--- src/rtl/alu_pkg.sv ---
// Shared opcode enums, FSM states, operand timeout and the operand-requirement
// helpers used by the ALU core and its execution unit.
package alu_pkg;

    localparam int WAIT_CYCLES = 16;

    typedef enum logic [3:0] {
        ARITH_ADD     = 4'd0,
        ARITH_SUB     = 4'd1,
        ARITH_ADD_CIN = 4'd2,
        ARITH_SUB_CIN = 4'd3,
        ARITH_INC_A   = 4'd4,
        ARITH_DEC_A   = 4'd5,
        ARITH_INC_B   = 4'd6,
        ARITH_DEC_B   = 4'd7,
        ARITH_CMP     = 4'd8
    } arith_cmd_e;

    typedef enum logic [3:0] {
        LOGIC_AND    = 4'd0,
        LOGIC_NAND   = 4'd1,
        LOGIC_OR     = 4'd2,
        LOGIC_NOR    = 4'd3,
        LOGIC_XOR    = 4'd4,
        LOGIC_XNOR   = 4'd5,
        LOGIC_NOT_A  = 4'd6,
        LOGIC_NOT_B  = 4'd7,
        LOGIC_SHR1_A = 4'd8,
        LOGIC_SHL1_A = 4'd9,
        LOGIC_SHR1_B = 4'd10,
        LOGIC_SHL1_B = 4'd11,
        LOGIC_ROL    = 4'd12,
        LOGIC_ROR    = 4'd13
    } logic_cmd_e;

    typedef enum logic {
        IDLE = 1'b0,
        WAIT = 1'b1
    } state_e;

    // Invalid opcodes need no operand, so they complete on their first beat.
    function automatic logic needs_a(input logic mode, input logic [3:0] cmd);
        logic r;
        r = 1'b0;
        if (mode) begin
            case (cmd)
                ARITH_ADD, ARITH_SUB, ARITH_ADD_CIN, ARITH_SUB_CIN,
                ARITH_INC_A, ARITH_DEC_A, ARITH_CMP: r = 1'b1;
                default: r = 1'b0;
            endcase
        end else begin
            case (cmd)
                LOGIC_AND, LOGIC_NAND, LOGIC_OR, LOGIC_NOR, LOGIC_XOR, LOGIC_XNOR,
                LOGIC_NOT_A, LOGIC_SHR1_A, LOGIC_SHL1_A, LOGIC_ROL, LOGIC_ROR: r = 1'b1;
                default: r = 1'b0;
            endcase
        end
        return r;
    endfunction

    function automatic logic needs_b(input logic mode, input logic [3:0] cmd);
        logic r;
        r = 1'b0;
        if (mode) begin
            case (cmd)
                ARITH_ADD, ARITH_SUB, ARITH_ADD_CIN, ARITH_SUB_CIN,
                ARITH_INC_B, ARITH_DEC_B, ARITH_CMP: r = 1'b1;
                default: r = 1'b0;
            endcase
        end else begin
            case (cmd)
                LOGIC_AND, LOGIC_NAND, LOGIC_OR, LOGIC_NOR, LOGIC_XOR, LOGIC_XNOR,
                LOGIC_NOT_B, LOGIC_SHR1_B, LOGIC_SHL1_B, LOGIC_ROL, LOGIC_ROR: r = 1'b1;
                default: r = 1'b0;
            endcase
        end
        return r;
    endfunction

endpackage

--- src/rtl/alu_if.sv ---
// ALU driver/monitor bus: operand/command inputs and registered result/flags.
interface alu_if #(parameter int DATA_WIDTH = 8);
    logic                  CE;
    logic                  MODE;
    logic [3:0]            CMD;
    logic [1:0]            INP_VALID;
    logic [DATA_WIDTH-1:0] OPA;
    logic [DATA_WIDTH-1:0] OPB;
    logic                  CIN;
    logic [DATA_WIDTH+1:0] RES;
    logic                  ERR;
    logic                  OFLOW;
    logic                  COUT;
    logic                  G;
    logic                  L;
    logic                  E;

    modport master (
        output CE, MODE, CMD, INP_VALID, OPA, OPB, CIN,
        input  RES, ERR, OFLOW, COUT, G, L, E
    );

    modport slave (
        input  CE, MODE, CMD, INP_VALID, OPA, OPB, CIN,
        output RES, ERR, OFLOW, COUT, G, L, E
    );
endinterface

--- src/rtl/alu_exec.sv ---
// Combinational ALU: computes the result and every status flag for one
// operation; flags not produced by the operation are driven low.
module alu_exec
    import alu_pkg::*;
#(
    parameter int DATA_WIDTH = 8
) (
    input  logic                  mode_i,
    input  logic [3:0]            cmd_i,
    input  logic                  cin_i,
    input  logic [DATA_WIDTH-1:0] a_i,
    input  logic [DATA_WIDTH-1:0] b_i,
    output logic [DATA_WIDTH+1:0] res_o,
    output logic                  err_o,
    output logic                  oflow_o,
    output logic                  cout_o,
    output logic                  g_o,
    output logic                  l_o,
    output logic                  e_o
);
    localparam int W  = DATA_WIDTH;
    localparam int LW = $clog2(W);

    logic [W:0]     a_x, b_x, c_x, wide;
    logic [W-1:0]   narrow;
    logic [2*W-1:0] rol_w, ror_w;
    logic [LW-1:0]  amt;
    logic           rot_bad;

    always_comb begin
        a_x     = {1'b0, a_i};
        b_x     = {1'b0, b_i};
        c_x     = {{W{1'b0}}, cin_i};
        amt     = b_i[LW-1:0];
        rot_bad = |b_i[W-1:LW];
        // Rotating a doubled copy keeps the wrapped-around bits in one window.
        rol_w   = {a_i, a_i} << amt;
        ror_w   = {a_i, a_i} >> amt;
        wide    = '0;
        narrow  = '0;
        res_o   = '0;
        err_o   = 1'b0;
        oflow_o = 1'b0;
        cout_o  = 1'b0;
        g_o     = 1'b0;
        l_o     = 1'b0;
        e_o     = 1'b0;
        if (mode_i) begin
            case (cmd_i)
                ARITH_ADD:     begin wide = a_x + b_x;       cout_o  = wide[W];     end
                ARITH_SUB:     begin wide = a_x - b_x;       oflow_o = (a_x < b_x); end
                ARITH_ADD_CIN: begin wide = a_x + b_x + c_x; cout_o  = wide[W];     end
                ARITH_SUB_CIN: begin
                    wide    = a_x - b_x - c_x;
                    oflow_o = (a_x < (b_x + c_x));
                end
                ARITH_INC_A:   wide = a_x + (W+1)'(1);
                ARITH_DEC_A:   wide = a_x - (W+1)'(1);
                ARITH_INC_B:   wide = b_x + (W+1)'(1);
                ARITH_DEC_B:   wide = b_x - (W+1)'(1);
                ARITH_CMP: begin
                    g_o = (a_i > b_i);
                    l_o = (a_i < b_i);
                    e_o = (a_i == b_i);
                end
                default:       err_o = 1'b1;
            endcase
            res_o = {1'b0, wide};
        end else begin
            case (cmd_i)
                LOGIC_AND:    narrow = a_i & b_i;
                LOGIC_NAND:   narrow = ~(a_i & b_i);
                LOGIC_OR:     narrow = a_i | b_i;
                LOGIC_NOR:    narrow = ~(a_i | b_i);
                LOGIC_XOR:    narrow = a_i ^ b_i;
                LOGIC_XNOR:   narrow = ~(a_i ^ b_i);
                LOGIC_NOT_A:  narrow = ~a_i;
                LOGIC_NOT_B:  narrow = ~b_i;
                LOGIC_SHR1_A: narrow = a_i >> 1;
                LOGIC_SHL1_A: narrow = a_i << 1;
                LOGIC_SHR1_B: narrow = b_i >> 1;
                LOGIC_SHL1_B: narrow = b_i << 1;
                LOGIC_ROL:    begin narrow = rol_w[2*W-1:W]; err_o = rot_bad; end
                LOGIC_ROR:    begin narrow = ror_w[W-1:0];   err_o = rot_bad; end
                default:      err_o = 1'b1;
            endcase
            res_o = {2'b00, narrow};
        end
    end
endmodule

--- src/rtl/alu_core.sv ---
// Registered ALU: pairs operands arriving in separate beats (bounded wait),
// runs them through alu_exec and holds result/flags until the next operation.
module alu_core
    import alu_pkg::*;
#(
    parameter int DATA_WIDTH = 8
) (
    input logic  clk,
    input logic  rst,
    alu_if.slave bus
);
    localparam int W  = DATA_WIDTH;
    localparam int CW = $clog2(WAIT_CYCLES + 1);

    state_e          state_q, state_d;
    logic [CW-1:0]   cnt_q, cnt_d;
    logic            mode_q, mode_d, cin_q, cin_d;
    logic [3:0]      cmd_q, cmd_d;
    logic [W-1:0]    a_q, a_d, b_q, b_d;
    logic            a_ok_q, a_ok_d, b_ok_q, b_ok_d;
    logic [W+1:0]    res_q, res_d;
    logic            err_q, err_d, oflow_q, oflow_d, cout_q, cout_d;
    logic            g_q, g_d, l_q, l_d, e_q, e_d;
    logic            active, done, tmo;
    logic [W+1:0]    x_res;
    logic            x_err, x_oflow, x_cout, x_g, x_l, x_e;

    // Execution sees the post-latch view, so a completing beat computes on
    // the same edge that captures it.
    alu_exec #(.DATA_WIDTH(W)) u_exec (
        .mode_i  (mode_d),
        .cmd_i   (cmd_d),
        .cin_i   (cin_d),
        .a_i     (a_d),
        .b_i     (b_d),
        .res_o   (x_res),
        .err_o   (x_err),
        .oflow_o (x_oflow),
        .cout_o  (x_cout),
        .g_o     (x_g),
        .l_o     (x_l),
        .e_o     (x_e)
    );

    always_comb begin
        state_d = state_q;
        cnt_d   = cnt_q;
        mode_d  = mode_q;
        cmd_d   = cmd_q;
        cin_d   = cin_q;
        a_d     = a_q;
        b_d     = b_q;
        a_ok_d  = a_ok_q;
        b_ok_d  = b_ok_q;
        active  = 1'b0;
        done    = 1'b0;
        tmo     = 1'b0;
        if (bus.CE) begin
            if (state_q == IDLE) begin
                if (bus.INP_VALID != 2'b00) begin
                    active  = 1'b1;
                    mode_d  = bus.MODE;
                    cmd_d   = bus.CMD;
                    cin_d   = bus.CIN;
                    a_ok_d  = bus.INP_VALID[0];
                    b_ok_d  = bus.INP_VALID[1];
                    if (bus.INP_VALID[0]) a_d = bus.OPA;
                    if (bus.INP_VALID[1]) b_d = bus.OPB;
                    cnt_d   = '0;
                    state_d = WAIT;
                end
            end else begin
                active = 1'b1;
                if (!a_ok_q && bus.INP_VALID[0]) begin a_d = bus.OPA; a_ok_d = 1'b1; end
                if (!b_ok_q && bus.INP_VALID[1]) begin b_d = bus.OPB; b_ok_d = 1'b1; end
                cnt_d = cnt_q + CW'(1);
            end
            done = active && (!needs_a(mode_d, cmd_d) || a_ok_d)
                          && (!needs_b(mode_d, cmd_d) || b_ok_d);
            tmo  = !done && (state_q == WAIT) && (cnt_d == CW'(WAIT_CYCLES));
            if (done || tmo) begin
                state_d = IDLE;
                cnt_d   = '0;
            end
        end
    end

    always_comb begin
        res_d   = res_q;
        err_d   = err_q;
        oflow_d = oflow_q;
        cout_d  = cout_q;
        g_d     = g_q;
        l_d     = l_q;
        e_d     = e_q;
        if (done) begin
            res_d   = x_res;
            err_d   = x_err;
            oflow_d = x_oflow;
            cout_d  = x_cout;
            g_d     = x_g;
            l_d     = x_l;
            e_d     = x_e;
        end else if (tmo) begin
            res_d   = '0;
            err_d   = 1'b1;
            oflow_d = 1'b0;
            cout_d  = 1'b0;
            g_d     = 1'b0;
            l_d     = 1'b0;
            e_d     = 1'b0;
        end
    end

    always_ff @(posedge clk or negedge rst) begin
        if (!rst) begin
            state_q <= IDLE;
            cnt_q   <= '0;
            mode_q  <= 1'b0;
            cmd_q   <= '0;
            cin_q   <= 1'b0;
            a_q     <= '0;
            b_q     <= '0;
            a_ok_q  <= 1'b0;
            b_ok_q  <= 1'b0;
            res_q   <= '0;
            err_q   <= 1'b0;
            oflow_q <= 1'b0;
            cout_q  <= 1'b0;
            g_q     <= 1'b0;
            l_q     <= 1'b0;
            e_q     <= 1'b0;
        end else begin
            state_q <= state_d;
            cnt_q   <= cnt_d;
            mode_q  <= mode_d;
            cmd_q   <= cmd_d;
            cin_q   <= cin_d;
            a_q     <= a_d;
            b_q     <= b_d;
            a_ok_q  <= a_ok_d;
            b_ok_q  <= b_ok_d;
            res_q   <= res_d;
            err_q   <= err_d;
            oflow_q <= oflow_d;
            cout_q  <= cout_d;
            g_q     <= g_d;
            l_q     <= l_d;
            e_q     <= e_d;
        end
    end

    assign bus.RES   = res_q;
    assign bus.ERR   = err_q;
    assign bus.OFLOW = oflow_q;
    assign bus.COUT  = cout_q;
    assign bus.G     = g_q;
    assign bus.L     = l_q;
    assign bus.E     = e_q;
endmodule

--- src/flat_wrapper.sv ---
// flat-port wrapper written by rule: the top's interface ports become plain ports
module alu_core_flat import alu_pkg::*;
#(
    parameter int DATA_WIDTH = 8
)
  (clk, rst, bus_CE, bus_MODE, bus_CMD, bus_INP_VALID, bus_OPA, bus_OPB, bus_CIN, bus_RES, bus_ERR, bus_OFLOW, bus_COUT, bus_G, bus_L, bus_E);
  alu_if #(.DATA_WIDTH(DATA_WIDTH)) bus_i ();
  input logic clk;
  input logic rst;
  input wire logic [$bits(bus_i.CE)-1:0] bus_CE;
  input wire logic [$bits(bus_i.MODE)-1:0] bus_MODE;
  input wire logic [$bits(bus_i.CMD)-1:0] bus_CMD;
  input wire logic [$bits(bus_i.INP_VALID)-1:0] bus_INP_VALID;
  input wire logic [$bits(bus_i.OPA)-1:0] bus_OPA;
  input wire logic [$bits(bus_i.OPB)-1:0] bus_OPB;
  input wire logic [$bits(bus_i.CIN)-1:0] bus_CIN;
  output wire logic [$bits(bus_i.RES)-1:0] bus_RES;
  output wire logic [$bits(bus_i.ERR)-1:0] bus_ERR;
  output wire logic [$bits(bus_i.OFLOW)-1:0] bus_OFLOW;
  output wire logic [$bits(bus_i.COUT)-1:0] bus_COUT;
  output wire logic [$bits(bus_i.G)-1:0] bus_G;
  output wire logic [$bits(bus_i.L)-1:0] bus_L;
  output wire logic [$bits(bus_i.E)-1:0] bus_E;
  assign bus_i.CE = bus_CE;
  assign bus_i.MODE = bus_MODE;
  assign bus_i.CMD = bus_CMD;
  assign bus_i.INP_VALID = bus_INP_VALID;
  assign bus_i.OPA = bus_OPA;
  assign bus_i.OPB = bus_OPB;
  assign bus_i.CIN = bus_CIN;
  assign bus_RES = bus_i.RES;
  assign bus_ERR = bus_i.ERR;
  assign bus_OFLOW = bus_i.OFLOW;
  assign bus_COUT = bus_i.COUT;
  assign bus_G = bus_i.G;
  assign bus_L = bus_i.L;
  assign bus_E = bus_i.E;
  alu_core #(.DATA_WIDTH(DATA_WIDTH)) u_core (.clk(clk), .rst(rst), .bus(bus_i));
endmodule
--- config.mk ---
export PLATFORM = ihp-sg13g2
export DESIGN_NAME = alu_core_flat
export DESIGN_NICKNAME = d
export VERILOG_FILES = /design/src/rtl/alu_pkg.sv /design/src/rtl/alu_if.sv /design/src/rtl/alu_exec.sv /design/src/rtl/alu_core.sv /design/src/flat_wrapper.sv
export SDC_FILE = /design/constraint.sdc
export NUM_CORES = 1
export LEC_CHECK = 0
export BUFFER_PORTS_ARGS = -buffer_cell sg13g2_buf_2
export CORE_MARGIN = 24
export CORE_UTILIZATION = 45
export CTS_CLUSTER_DIAMETER = 50
export CTS_CLUSTER_SIZE = 4
export DETAILED_ROUTE_END_ITERATION = 6
export GPL_TIMING_DRIVEN = 0
export PLACE_DENSITY = 0.65
export SLEW_MARGIN = 5
export SYNTH_ARGS = -nofsm -noshare
export SYNTH_HDL_FRONTEND = slang
export SYNTH_SLANG_ARGS = --single-unit
--- constraint.sdc ---
create_clock -name clk -period 2.6 [get_ports clk]
set_input_delay 0.13 -clock clk [delete_from_list [all_inputs] [get_ports clk]]
set_output_delay 0.13 -clock clk [all_outputs]
set_load 0.005 [all_outputs]
### Yosys cells after proc, flatten, opt, wreduce, memory -nomap -nowiden

Memory sizes are Yosys's and may differ from the RTL's.
Index checks and enable logic that the tools add are counted.

* memories: 2
* flip-flop bits (word level): 46
* ROM bits: 32
* word-level logic and storage cells: 160
* bits of input ports: 27
* output and inout port bits: 16

* shift-type cells: 2
* magnitude comparators: 4
* bitwise gates (word level): 8
* add/subtract/negate cells: 10
* multiplexer cells: 71
* equal/unequal tests: 23
* reductions and logical operators: 24

Memories
* (no name shown): depth 16, width 1, rd ports 1, clocked after memory_dff 0, wr ports 0, line alu_pkg.sv:52 `case (cmd)`
* (no name shown): depth 16, width 1, rd ports 1, clocked after memory_dff 0, wr ports 0, line alu_pkg.sv:71 `case (cmd)`

Operators with widths (number)
* 8-bit one-hot mux with 14 select lines: 1
* 8-bit two-way mux: 10
* 9-bit one-hot mux with 8 select lines: 1
* 1-bit two-way mux: 45
* 8-bit inverter: 5
* 4-bit by 3-bit equality test with 1-bit output (second input constant): 8
* 4-bit equality test (second input constant): 7
* 10-bit two-way mux: 2
* 5-bit two-way mux: 4
* 8-bit by 1-bit adder with 9-bit output (second input constant): 2
* 8-bit by 1-bit subtractor with 9-bit output (second input constant): 2
* 4-bit by 2-bit equality test with 1-bit output (second input constant): 4
* 8-bit less-than comparator: 2
* 4-bit two-way mux: 4
* 16-bit by 3-bit << shifter with 16-bit output: 1
* 16-bit by 3-bit right shift with 8-bit output: 1
* 7-bit OR reduction: 2
* 12-bit OR reduction: 1
* 8-bit by 1-bit adder with 9-bit output: 1
* 8-bit by 8-bit adder with 9-bit output: 1
* 9-bit by 1-bit adder with 9-bit output: 1
* 8-bit by 9-bit less-than comparator with 1-bit output: 1
* 9-bit two-way mux: 1
* 9-bit OR reduction: 1
* other kinds (18): 34

### Longest topological paths before layout

Gate-level depths: netlist of the first run.

* depth after elaboration: 19
* gate-level depth with buffers: 18
* depth with buffers taken out: 14

### Cells and area by module

A second synthesis of the first run with hierarchy kept.

* cells, all modules: 837
* area, all modules: 10341.3 um^2

By module, submodules not included
* alu_exec: seq. area each 0.0 um^2, instances 1, cells an instance 637, area each 6262.7 um^2
* alu_core: seq. area each 2253.5 um^2, instances 1, cells an instance 200, area each 4078.6 um^2

### Worst setup path before layout of the first run

OpenSTA, ideal clock, no wires.

* path type: register to register
* from: reg u_core.state_q
* to: reg u_core.res_q[4], in the netlist u_core.bus.RES[4]
* buffers on the path: 3
* arrival time: 1.804 ns
* stages on the path, launching flop included: 15
* library setup time: 0.125 ns
* data required time: 2.475 ns
* clock period less this slack: 1.928 ns
* path slack: 0.672 ns
* path through: dfrbpq_1 > buf_8 > and2_1 > buf_4 > o21ai_1 > and2_1 > buf_8 > xnor2_1 > and4_1 > a21o_1 > a21o_1 > o21ai_1 > xnor2_1 > a221oi_1 > o21ai_1

* longest elaborated chain between the ends: 16
* elaborated cells on any way between the ends: 88
* those cells by class: add/sub: 8; eq/ne: 22; shift: 2; mux: 32; bitwise: 8; reduce/logical: 14; memory: 2

Ends and longest elaborated chain
* start: declaration: line alu_core.sv:15 `state_e state_q, state_d;`
* start signal: assignment: line alu_core.sv:134 `state_q <= state_d;`
* parallel branches: the longest is 16 deep, another holds 8-bit by 8-bit subtractor with 9-bit output
* end signal: assignment: line alu_core.sv:143 `res_q <= res_d;`
* end: declaration: line alu_core.sv:21 `logic [W+1:0] res_q, res_d;`

Parallel ways; which one is timed is not known. The select of a mux whose other input is x is not followed.
A chain may end at the register's enable or synchronous reset.

### Final worst setup path of the first run

* from: reg u_core.state_q
* to: reg u_core.res_q[3], in the netlist u_core.bus.RES[3]

* elaborated cells on any way between the ends: 88
* those cells by class: add/sub: 8; eq/ne: 22; shift: 2; mux: 32; bitwise: 8; reduce/logical: 14; memory: 2

RTL lines
* 8-bit two-way mux *: line alu_core.sv:59 `if (state_q == IDLE) begin`
* 8-bit two-way mux *: line alu_core.sv:58 `if (bus.CE) begin`
* via u_core.a_d[6]: line alu_core.sv:19 `logic [W-1:0] a_q, a_d, b_q, b_d;`
* 16-bit by 3-bit right shift with 8-bit output / 16-bit by 3-bit << shifter with 16-bit output (equally long branches): line alu_exec.sv:38, alu_exec.sv:37
* 8-bit one-hot mux with 14 select lines *: line alu_exec.sv:70 `case (cmd_i)`
* 9-bit two-way mux *: line alu_exec.sv:48 `if (mode_i) begin`
* 10-bit two-way mux *: line alu_core.sv:96 `if (done) begin`

Mark *: on every way through the listed nets, which the timed path passes. The rest lies on a longest branch. The select of a mux whose other input is x is not followed.

==> metrics.yaml, run 1 <==
run_status:
  status: "finished, final reports clean"
critical_path:
  path_class: "reg2reg"
  worstPathRequired_ns: 2.65
  crit_family: "buffers and inverters"
  cpMostUsedCell: "buf_2"
  cp_max_fo: 8
  cpMaxStageDelayCell: "nand4_1"
  cp-start-kind: "register"
  cp_slowest_stage_delay_ns: 0.23
  r2r_setup_slack_ns: 0.1
  crit_chain: "buf_8, and2_2, nor2_2, buf_2, buf_8, nor2b_1, a21oi_1, buf_2, buf_4, inv_2, buf_1, buf_2, mux4_1, nand2_1, o21ai_1, a22oi_1, nand4_1, nand2_1, o21ai_1"
  path_buf_inv: 8
  cp-end-kind: "register"
  arrival_ns: 2.55
floorplan:
  io_pins: 43
  die_area_um2: 40100
  core-area_um2: 22400
  start_util: 0.466
  num_rows: 39
  die_h_um: 200
  tap_cells: 0
  die_x_um: 200
timing:
  clock_skew_ns: 0.00513
  fin_crit_ns: 2.50
  finalHoldViolations: 0
  finalMaxSlewViolations: 0
  setup_violations: 0
  finalCritPeriodShare: 0.962
  slew_headroom: 0.852
  worst_pin_slew_ns: 0.371
  drv_fanout: 0
  worst_hold_slack_ns: 0.195
  max_freq_ghz: 0.400
detailed_routing:
  drc: 0
  wirelength_metal2_um: 14900
  viasPerCell: 7.32
  wl_um: 34100
  wl_per_cell_um: 33.7
  num_vias: 7404
  dr.pass1.iters: 5
  drt.antenna.violating_nets: 0
  metal4_length_um: 3820
  metal3_length_um: 14900
  drt_iter0_markers: 926
yosys:
  yosys-top-cells-count: "o21ai_1, nand2_1, nor2_1, a21oi_1, a22oi_1"
  yosysMostFrequentCell: "o21ai_1"
  yosys_warnings: 1
  ys.flop_type: "dfrbpq_1"
  synth_area_leaders: "dfrbpq_1, o21ai_1, nand2_1, a21oi_1, a22oi_1"
  synth_nets: 892
  seq_area_frac_synth: 0.211
  syn_inst: 865
  yosysTopAreaCell: "dfrbpq_1"
  ys_types: 38
  ys_ff_latch: 45
  avgSynthCellArea_um2: 12.1
  synth_area_um2: 10400
  synth_top_area_share: 0.211
clock_network:
  cts-root-buf: "buf_8"
  clock_latency_ns: 0.18
  h-tree-depth: 3
  clockBufferDepth: 2
  clk_pin_slew_worst_paths_ns: 0.03
  clock_sinks: 45
  numCtsBuffers: 9
  cts_tree: "built"
placed_design:
  numPortBuffers: 40
  routabilityCongestion: 0.591
  dp_hpwl_um: 27300
  place_area_um2: 11300
flow_run:
  drv_cap: 0
pwr:
  peakVddDrop_mv: 8.54
  p_per_area_nw_per_um2: 575
  total_power_uw: 6860
  p_leak_uw: 0.705
grt:
  grt_max_degree: 9
  antenna_found_initial: 0
  grt-ovfl-total: 0
  grt_pass1_wl_um: 50300
  grt_pass1_vias: 6953
  grt_use_total: 0.112
final_layout:
  syn_to_final_growth_pct: 14.3
  drive_gt1_frac: 0.162
  fillers: 1390
  final_util: 0.532
  num_antenna_cells: 0
  final_area_um2: 11900
  nNetsFinal: 1037
hold_path:
  hold_path_class: "in2reg"
-- power breakdown --
group          total (uW)  switching (uW)  internal [uW]
logic                5040            3130           1910
clock network         448             190            258
registers            1370            76.1           1300
-- worst paths after layout --
kind / from / to / cells after the start
max in group asynchronous: rst / u_core.a_q[0]$_DFF_PN0_ / 5
worst min register to register: u_core.bus.G$_DFFE_PN0P_ / u_core.bus.G$_DFFE_PN0P_ / 2
min in group asynchronous: rst / u_core.bus.RES[8]$_DFFE_PN0P_ / 3
worst min-delay path: bus_CE / u_core.cnt_q[0]$_DFFE_PN0P_ / 3
worst max-delay path: u_core.state_q$_DFFE_PN0P_ / u_core.bus.RES[3]$_DFFE_PN0P_ / 19
worst max register to register: u_core.state_q$_DFFE_PN0P_ / u_core.bus.RES[3]$_DFFE_PN0P_ / 19
-- final cells by class --
type | count | area [um^2] | share of cell area
Multi-Input combinational cell | 694 | 7240 | 0.607
Sequential cell | 45 | 2200 | 0.185
Timing Repair Buffer | 134 | 1180 | 0.0990
Buffer | 78 | 782 | 0.0655
Inverter | 47 | 285 | 0.0239
Clock buffer | 9 | 212 | 0.0178
Clock inverter | 3 | 16.3 | 0.00137
Tie cell | 1 | 7.26 | 0.000608
-- metal layers --
metal / track usage / up-vias / share of wire
Metal5: 0.00343 / - / 0.012
Metal4: 0.0163 / 51 / 0.11
Metal3: 0.175 / 546 / 0.44
Metal2: 0.263 / 3389 / 0.44
Metal1: - / 3418 / -
-- logic make-up after synthesis --
family	Yosys count	share of synthesized area
buffers and inverters	125	0.101
AO/OA/AOI/OAI	268	0.265
AND/OR/NAND/NOR	356	0.301
XOR/XNOR	39	0.0542
flip-flops	45	0.211
other	1	0.000695
multiplexers	31	0.0672
-- through the flow --
stage	setup WS, ns	setup TNS, ns	cells
after floorplan	0.672	0	865
after global placement	0.113	0	905
after detailed placement	-0.490	-4.16	979
after CTS	-0.00138	-0.00138	996
after global routing	-0.0193	-0.0704	1011
final	0.0979	0	1011
-- state kept, by name (all words and copies together), names as in the netlist --
register          cells
u_core.bus.E          1
u_core.cnt_q          5
u_core.a_ok_q         1
u_core.mode_q         1
u_core.bus.G          1
u_core.bus.L          1
u_core.a_q            8
u_core.b_q            8
u_core.bus.COUT       1
u_core.b_ok_q         1
u_core.bus.ERR        1
u_core.bus.OFLOW      1
u_core.cmd_q          4
u_core.state_q        1
u_core.cin_q          1
u_core.bus.RES        9
-- repair_timing --
item | in CTS | in global routing
setup endpoints to repair | 12 | 13
resized for setup | 22 | 36
setup buffers | 5 | 15
pin swaps | 5 | 24
hold buffers | 0 | 0
-- placed cells by master, fill, tap and decap left out, types with 18 or more instances in the layout --
cell	n
a221oi_1	30
buf_1	96
a22oi_1	46
nor3_1	21
nand2_1	102
xnor2_1	27
buf_4	18
nand4_1	19
a21o_1	19
a21oi_1	61
inv_1	40
buf_2	90
o21ai_1	106
nor2_1	62
mux2_1	24
nand3_1	43
and2_1	24
dfrbpq_1	45
-- worst min-delay path, stage by stage --
cell and delay, ns:
buf_8 0.05, o21ai_1 0.05, a21o_1 0.11
Note: power is estimated with default switching activity, not from simulation.
==> inputs of run 2 (changes only) <==
Settings changed: CELL_PAD_IN_SITES_DETAIL_PLACEMENT set to 1, CELL_PAD_IN_SITES_GLOBAL_PLACEMENT set to 2, CORE_UTILIZATION 45 to 42, CTS_BUF_LIST set to sg13g2_buf_8 sg13g2_buf_16, PLACE_DENSITY 0.65 to 0.92.
Clock period 2.6 ns to 3.2 ns, I/O delays scaled along.
==> run 2 against run 1 <==
Against the previous run:
- setup slack improved by 0.11 ns
- first-iteration DRC count decreased by 12%
- core utilization decreased by 5.8 points
==> metrics.yaml, run 2 (synthesis results as in run 1) <==
clock_network:
  cts-root-buf: "buf_8"
  h-tree-depth: 3  # unchanged
  cts_setup_buffers: 0  # -5
  clockBufferDepth: 2  # unchanged
  cts_tree: "built"
  clock_latency_ns: 0.18  # about the same
  numCtsBuffers: 9  # unchanged
  clock_sinks: 45  # unchanged
  clk_pin_slew_worst_paths_ns: 0.03  # about the same
final_layout:
  largest_register_ffs: 9  # unchanged
  syn_to_final_growth_pct: 10.7
  drive_gt1_frac: 0.115  # -0.0469
  layout_common_cells: "buf_1, o21ai_1, nand2_1, buf_2, nor2_1"
  num_antenna_cells: 0  # unchanged
  final_util: 0.474  # -0.0582
  final_area_um2: 11600  # -3.1%
  fillers: 1912  # +38%
  nNetsFinal: 1015  # -2.1%
  final_common_cell: "buf_1"
timing:
  clock_skew_ns: 0.00611  # +0.000983 ns
  fin_crit_ns: 2.99
  finalMaxSlewViolations: 0  # unchanged
  rsz0062_at_grt: "false"
  max_freq_ghz: 0.335
  finalCritPeriodShare: 0.934
  finalSetupTns_ns: 0  # unchanged
  finalHoldViolations: 0  # unchanged
  drv_fanout: 0  # unchanged
  slew_headroom: 0.758  # -0.0945
  worst_pin_slew_ns: 0.608  # +0.237 ns
  setup_violations: 0  # unchanged
floorplan:
  num_rows: 41  # +5.1%
  core-area_um2: 24400  # +8.8%
  io_pins: 43  # unchanged
  die_area_um2: 42300  # +5.4%
  die_h_um: 206  # +2.7%
  tap_cells: 0  # unchanged
  start_util: 0.428  # -0.0376
  die_x_um: 206  # +2.7%
pwr:
  intPower_uw: 2690  # -22%
  p_clk_frac: 0.066  # about the same
  combinationalPowerShare: 0.729  # -0.005
  peakVddDrop_mv: 13.6  # +60%
  power_switching_share: 0.510  # +0.0151
  sequentialPowerShare: 0.204  # +0.004
  switchingPower_uw: 2800  # -17%
  p_leak_uw: 0.745  # +5.7%
  p_per_area_nw_per_um2: 475  # -17%
critical_path:
  worstPathRequired_ns: 3.24  # +0.59 ns
  cp-start-kind: "input port"
  cp_max_fo: 8  # unchanged
  arrival_ns: 3.03  # +0.48 ns
  path_class: "in2reg"
  cp-end-kind: "register"
detailed_routing:
  drt.antenna.violating_nets: 0  # unchanged
  dr.pass1.iters: 5  # unchanged
  viasPerCell: 7.50  # +2.3%
  drc: 0  # unchanged
  wl_per_cell_um: 37.1  # +10%
  wl_um: 36600  # +7.6%
  num_vias: 7413  # +0.12%
  drt_iter0_markers: 813  # -12%
grt:
  grt_use_total: 0.115  # +0.00312
  grt-ovfl-total: 0  # unchanged
  antenna_found_initial: 0  # unchanged
  grt_pass1_vias: 7232  # +4.0%
  grt_max_degree: 9  # unchanged
  grt_pass1_wl_um: 54400  # +8.1%
placed_design:
  numPortBuffers: 40  # unchanged
  dp_hpwl_um: 30000  # +9.9%
  place_area_um2: 11300  # -0.13%
  routabilityCongestion: 0.567  # -4.1%
hold_path:
  hold_path_class: "in2reg"
flow_run:
  drv_cap: 0  # unchanged
run_status:
  status: "finished, final reports clean"
[run 2: cell types whose count changed in the layout (fill, tap and decap cells not counted), sizes merged]
cell  change
buf      -22
[run 2: metal layers]
metal / GRT usage / up-vias / share of wire / wire (um)
Metal3: 0.182 / 476 / 0.44 / 16100
Metal1: - / 3376 / - / -
Metal5: 0.00174 / - / 0.012 / 423
Metal4: 0.0133 / 45 / 0.11 / 3850
Metal2: 0.274 / 3516 / 0.44 / 16300
[run 2: worst paths after layout]
kind	startpoint	endpoint	slack, ns	depth (start not counted)
worst max-delay path	bus_CE	u_core.bus.RES[3]$_DFFE_PN0P_	0.21	20
max in group asynchronous	rst	u_core.cmd_q[3]$_DFF_PN0_	2.18	4
worst max register to register	u_core.state_q$_DFFE_PN0P_	u_core.bus.RES[3]$_DFFE_PN0P_	0.25	19
worst min register to register	u_core.bus.G$_DFFE_PN0P_	u_core.bus.G$_DFFE_PN0P_	0.29	2
worst min-delay path	bus_CE	u_core.cnt_q[0]$_DFFE_PN0P_	0.23	3
min in group asynchronous	rst	u_core.cin_q$_DFF_PN0_	0.46	2
[run 2: cell type report]
cell class	instances	area [um^2]	share of cell area
inverters	47	279	0.0242
multi-input cells	694	7180	0.621
clock buffers	9	212	0.0184
flip-flops and latches	45	2200	0.191
repair buffers	112	887	0.0768
plain buffers	78	773	0.0669
clock inverters	3	16.3	0.00141
tie cells	1	7.26	0.000628
[run 2: critical path, stage by stage]
cell and delay (ns):
buf_8 0.05, buf_1 0.20, nand2_1 0.16, nor2_2 0.13
buf_2 0.12, buf_1 0.17, nor2b_1 0.07, a21oi_1 0.07
buf_2 0.15, buf_1 0.26, inv_1 0.22, buf_1 0.15
buf_1 0.23, mux4_1 0.25, nand2_1 0.05, o21ai_1 0.05
a22oi_1 0.11, nand4_1 0.21, nand2_1 0.13, o21ai_1 0.09
[run 2: power by group through the flow]
stage | sequential (uW) | clock [uW] | combinational, uW
finish | 1120 | 365 | 4010
global route | 1140 | 391 | 4340
CTS | 1120 | 369 | 3890
detailed placement | 1130 | 0 | 3880
global placement | 1120 | 0 | 3630
floorplan | 1110 | 0 | 2620
[run 2: per-stage QoR]
step	setup WS, ns	instances	hold slack (ns)	total power [uW]
CTS	0.209	989	0.210	5390
global placement	0.656	905	0.277	4750
global route	0.0428	989	0.215	5860
detailed placement	0.00970	977	0.278	5000
floorplan	1.27	865	0.257	3730
finish	0.211	989	0.228	5490
[run 2: what timing repair did]
| item | 4_1_cts | 5_1_grt |
|---|---|---|
| gates resized for setup | 0 | 1 |
| setup endpoints to repair | 0 | 2 |
| hold buffers | 0 | 0 |
==> inputs of run 3 (changes only) <==
Settings changed: CELL_PAD_IN_SITES_DETAIL_PLACEMENT 1 to unset, CELL_PAD_IN_SITES_GLOBAL_PLACEMENT 2 to unset, CORE_UTILIZATION 42 to 45, PLACE_DENSITY 0.92 to 0.65.
==> run 3 against run 2 <==
Against the previous run:
- setup slack improved by 0.0017 ns
- maximum frequency about the same
- register-to-register slack about the same
- wire length decreased by 8.1%
- via count decreased by 0.78%
- cell area increased by 0.11%
- non-clock buffer count increased by 2
- clock power about the same
- total power decreased by 1.7%
- count of clock-buffer cells in the layout unchanged
==> metrics.yaml, run 3 (synthesis results as in run 1) <==
placed_design:
  numPortBuffers: 40  # unchanged
  dp_hpwl_um: 27300  # -9.0%
  routabilityCongestion: 0.591  # +4.2%
floorplan:
  die_area_um2: 40100  # -5.1%
  tap_cells: 0  # unchanged
  die_h_um: 200  # -2.6%
  core-area_um2: 22400  # -8.1%
  start_util: 0.466  # +0.0376
  num_rows: 39  # -4.9%
  io_pins: 43  # unchanged
  die_x_um: 200  # -2.6%
clock_network:
  clockBufferDepth: 2  # unchanged
  cts_tree: "built"
  clk_pin_slew_worst_paths_ns: 0.03  # about the same
  cts_setup_buffers: 0  # unchanged
  cts_hold_buf: 0  # unchanged
  clock_sinks: 45  # unchanged
  cts_resized: 0  # unchanged
  cts-root-buf: "buf_8"
  numCtsBuffers: 9  # unchanged
  h-tree-depth: 3  # unchanged
  clock_latency_ns: 0.18  # about the same
final_layout:
  final_common_cell: "buf_1"
  drive_gt1_frac: 0.114  # -0.00124
  largest_register_ffs: 9  # unchanged
  syn_to_final_growth_pct: 10.8
  num_antenna_cells: 0  # unchanged
  layout_common_cells: "buf_1, o21ai_1, nand2_1, buf_2, nor2_1"
  nNetsFinal: 1017  # +0.20%
timing:
  rsz0062_at_grt: "false"
  finalCritPeriodShare: 0.934  # about the same
  clock_skew_ns: 0.00547  # -0.000644 ns
  finalSetupTns_ns: 0  # unchanged
  setup_violations: 0  # unchanged
  max_freq_ghz: 0.335  # about the same
  worst_pin_slew_ns: 0.599  # -0.00857 ns
  slew_headroom: 0.761  # +0.00342
  fin_crit_ns: 2.99  # -0.00166 ns
  drv_fanout: 0  # unchanged
  finalMaxSlewViolations: 0  # unchanged
  finalHoldViolations: 0  # unchanged
detailed_routing:
  drc: 0  # unchanged
  drt.antenna.violating_nets: 0  # unchanged
  wl_um: 33700  # -8.1%
  drt_iter0_markers: 893  # +9.8%
  dr.pass1.iters: 5  # unchanged
  num_vias: 7355  # -0.78%
  wl_per_cell_um: 34.0  # -8.2%
  viasPerCell: 7.42  # -0.98%
pwr:
  p_leak_uw: 0.722  # -3.1%
  peakVddDrop_mv: 7.29  # -47%
  total_power_uw: 5400  # -1.7%
  p_per_area_nw_per_um2: 467  # -1.8%
hold_path:
  hold_path.startpoint: "bus_CE"
  whs_path_depth: 3  # unchanged
  hold_path_class: "in2reg"
  min_to: "u_core.cnt_q[0]$_DFFE_PN0P_"
critical_path:
  cp_max_fo: 8  # unchanged
  cp-end-kind: "register"
  worstPathRequired_ns: 3.25  # about the same
  arrival_ns: 3.04  # about the same
  path_class: "in2reg"
  r2r_setup_slack_ns: 0.24  # about the same
  worstReg2RegEnd: "u_core.bus.RES[7]$_DFFE_PN0P_"
  rr_worst_depth: 19  # unchanged
  r2r-start: "u_core.state_q$_DFFE_PN0P_"
  cp-start-kind: "input port"
grt:
  grt_pass1_vias: 6896  # -4.6%
  grt-ovfl-total: 0  # unchanged
  antenna_found_initial: 0  # unchanged
  grt_max_degree: 9  # unchanged
  grt_pass1_wl_um: 50200  # -7.7%
  grt_use_total: 0.111  # -0.00346
flow_run:
  drv_cap: 0  # unchanged
run_status:
  status: "finished, final reports clean"
## run 3: area by class of cell
type	instances	area (um^2)
timing repair buffer	114	900
tie	1	7.26
buffer	78	773
multi-input combinational	694	7180
fill	1399	10900
inverter	47	279
clock buffer	9	212
sequential	45	2200
clock inverter	3	16.3
## run 3: worst max-delay path: stages
cell and delay [ns]:
buf_8 0.05, buf_1 0.18, nand2_1 0.15, nor2_2 0.12, buf_2 0.12, buf_1 0.18
a21oi_1 0.10, buf_2 0.13, buf_1 0.21, inv_1 0.20, buf_1 0.19, buf_1 0.28
and4_1 0.22, nand4_1 0.12, o21ai_1 0.11, xor2_1 0.10, a22oi_1 0.10, nand3_1 0.11
a221oi_1 0.11, a22oi_1 0.07
## run 3: per-layer routing
layer	up-vias	share of wire	routed length (um)	track usage
Metal1	3383	-	-	-
Metal2	3335	0.42	14200	0.263
Metal3	579	0.44	15000	0.177
Metal4	58	0.12	4140	0.0149
Metal5	-	0.011	358	0.00220
## run 3: how the worst max path moves through the flow
stage | start | end | slack, ns
final | bus_CE | u_core.bus.RES[7]$_DFFE_PN0P_ | 0.21
after global placement | bus_INP_VALID[1] | u_core.bus.RES[6]$_DFFE_PN0P_ | 0.69
after CTS | bus_CE | u_core.bus.RES[7]$_DFFE_PN0P_ | 0.28
after global routing | bus_CE | u_core.bus.RES[3]$_DFFE_PN0P_ | 0.06
after floorplan | u_core.state_q$_DFFE_PN0P_ | u_core.bus.RES[4]$_DFFE_PN0P_ | 1.27
after detailed placement | bus_CE | u_core.bus.RES[7]$_DFFE_PN0P_ | 0.08
## run 3: report_power, final
group / internal, uW / total, uW / switching [uW]
sequential: 1050 / 1120 / 61.2
combinational: 1430 / 3920 / 2490
clock: 210 / 364 / 154
total: 2690 / 5400 / 2710
## run 3: through the flow
step | util | hold WS [ns] | cell area [um^2] | worst slack, ns | std cells
floorplan | - | 0.257 | 10400 | 1.27 | 865
global placement | 0.482 | 0.277 | 10800 | 0.686 | 905
detailed placement | 0.506 | 0.277 | 11300 | 0.0801 | 979
CTS | 0.516 | 0.208 | 11600 | 0.284 | 991
global route | 0.516 | 0.212 | 11600 | 0.0628 | 991
finish | 0.516 | 0.223 | 11600 | 0.212 | 991
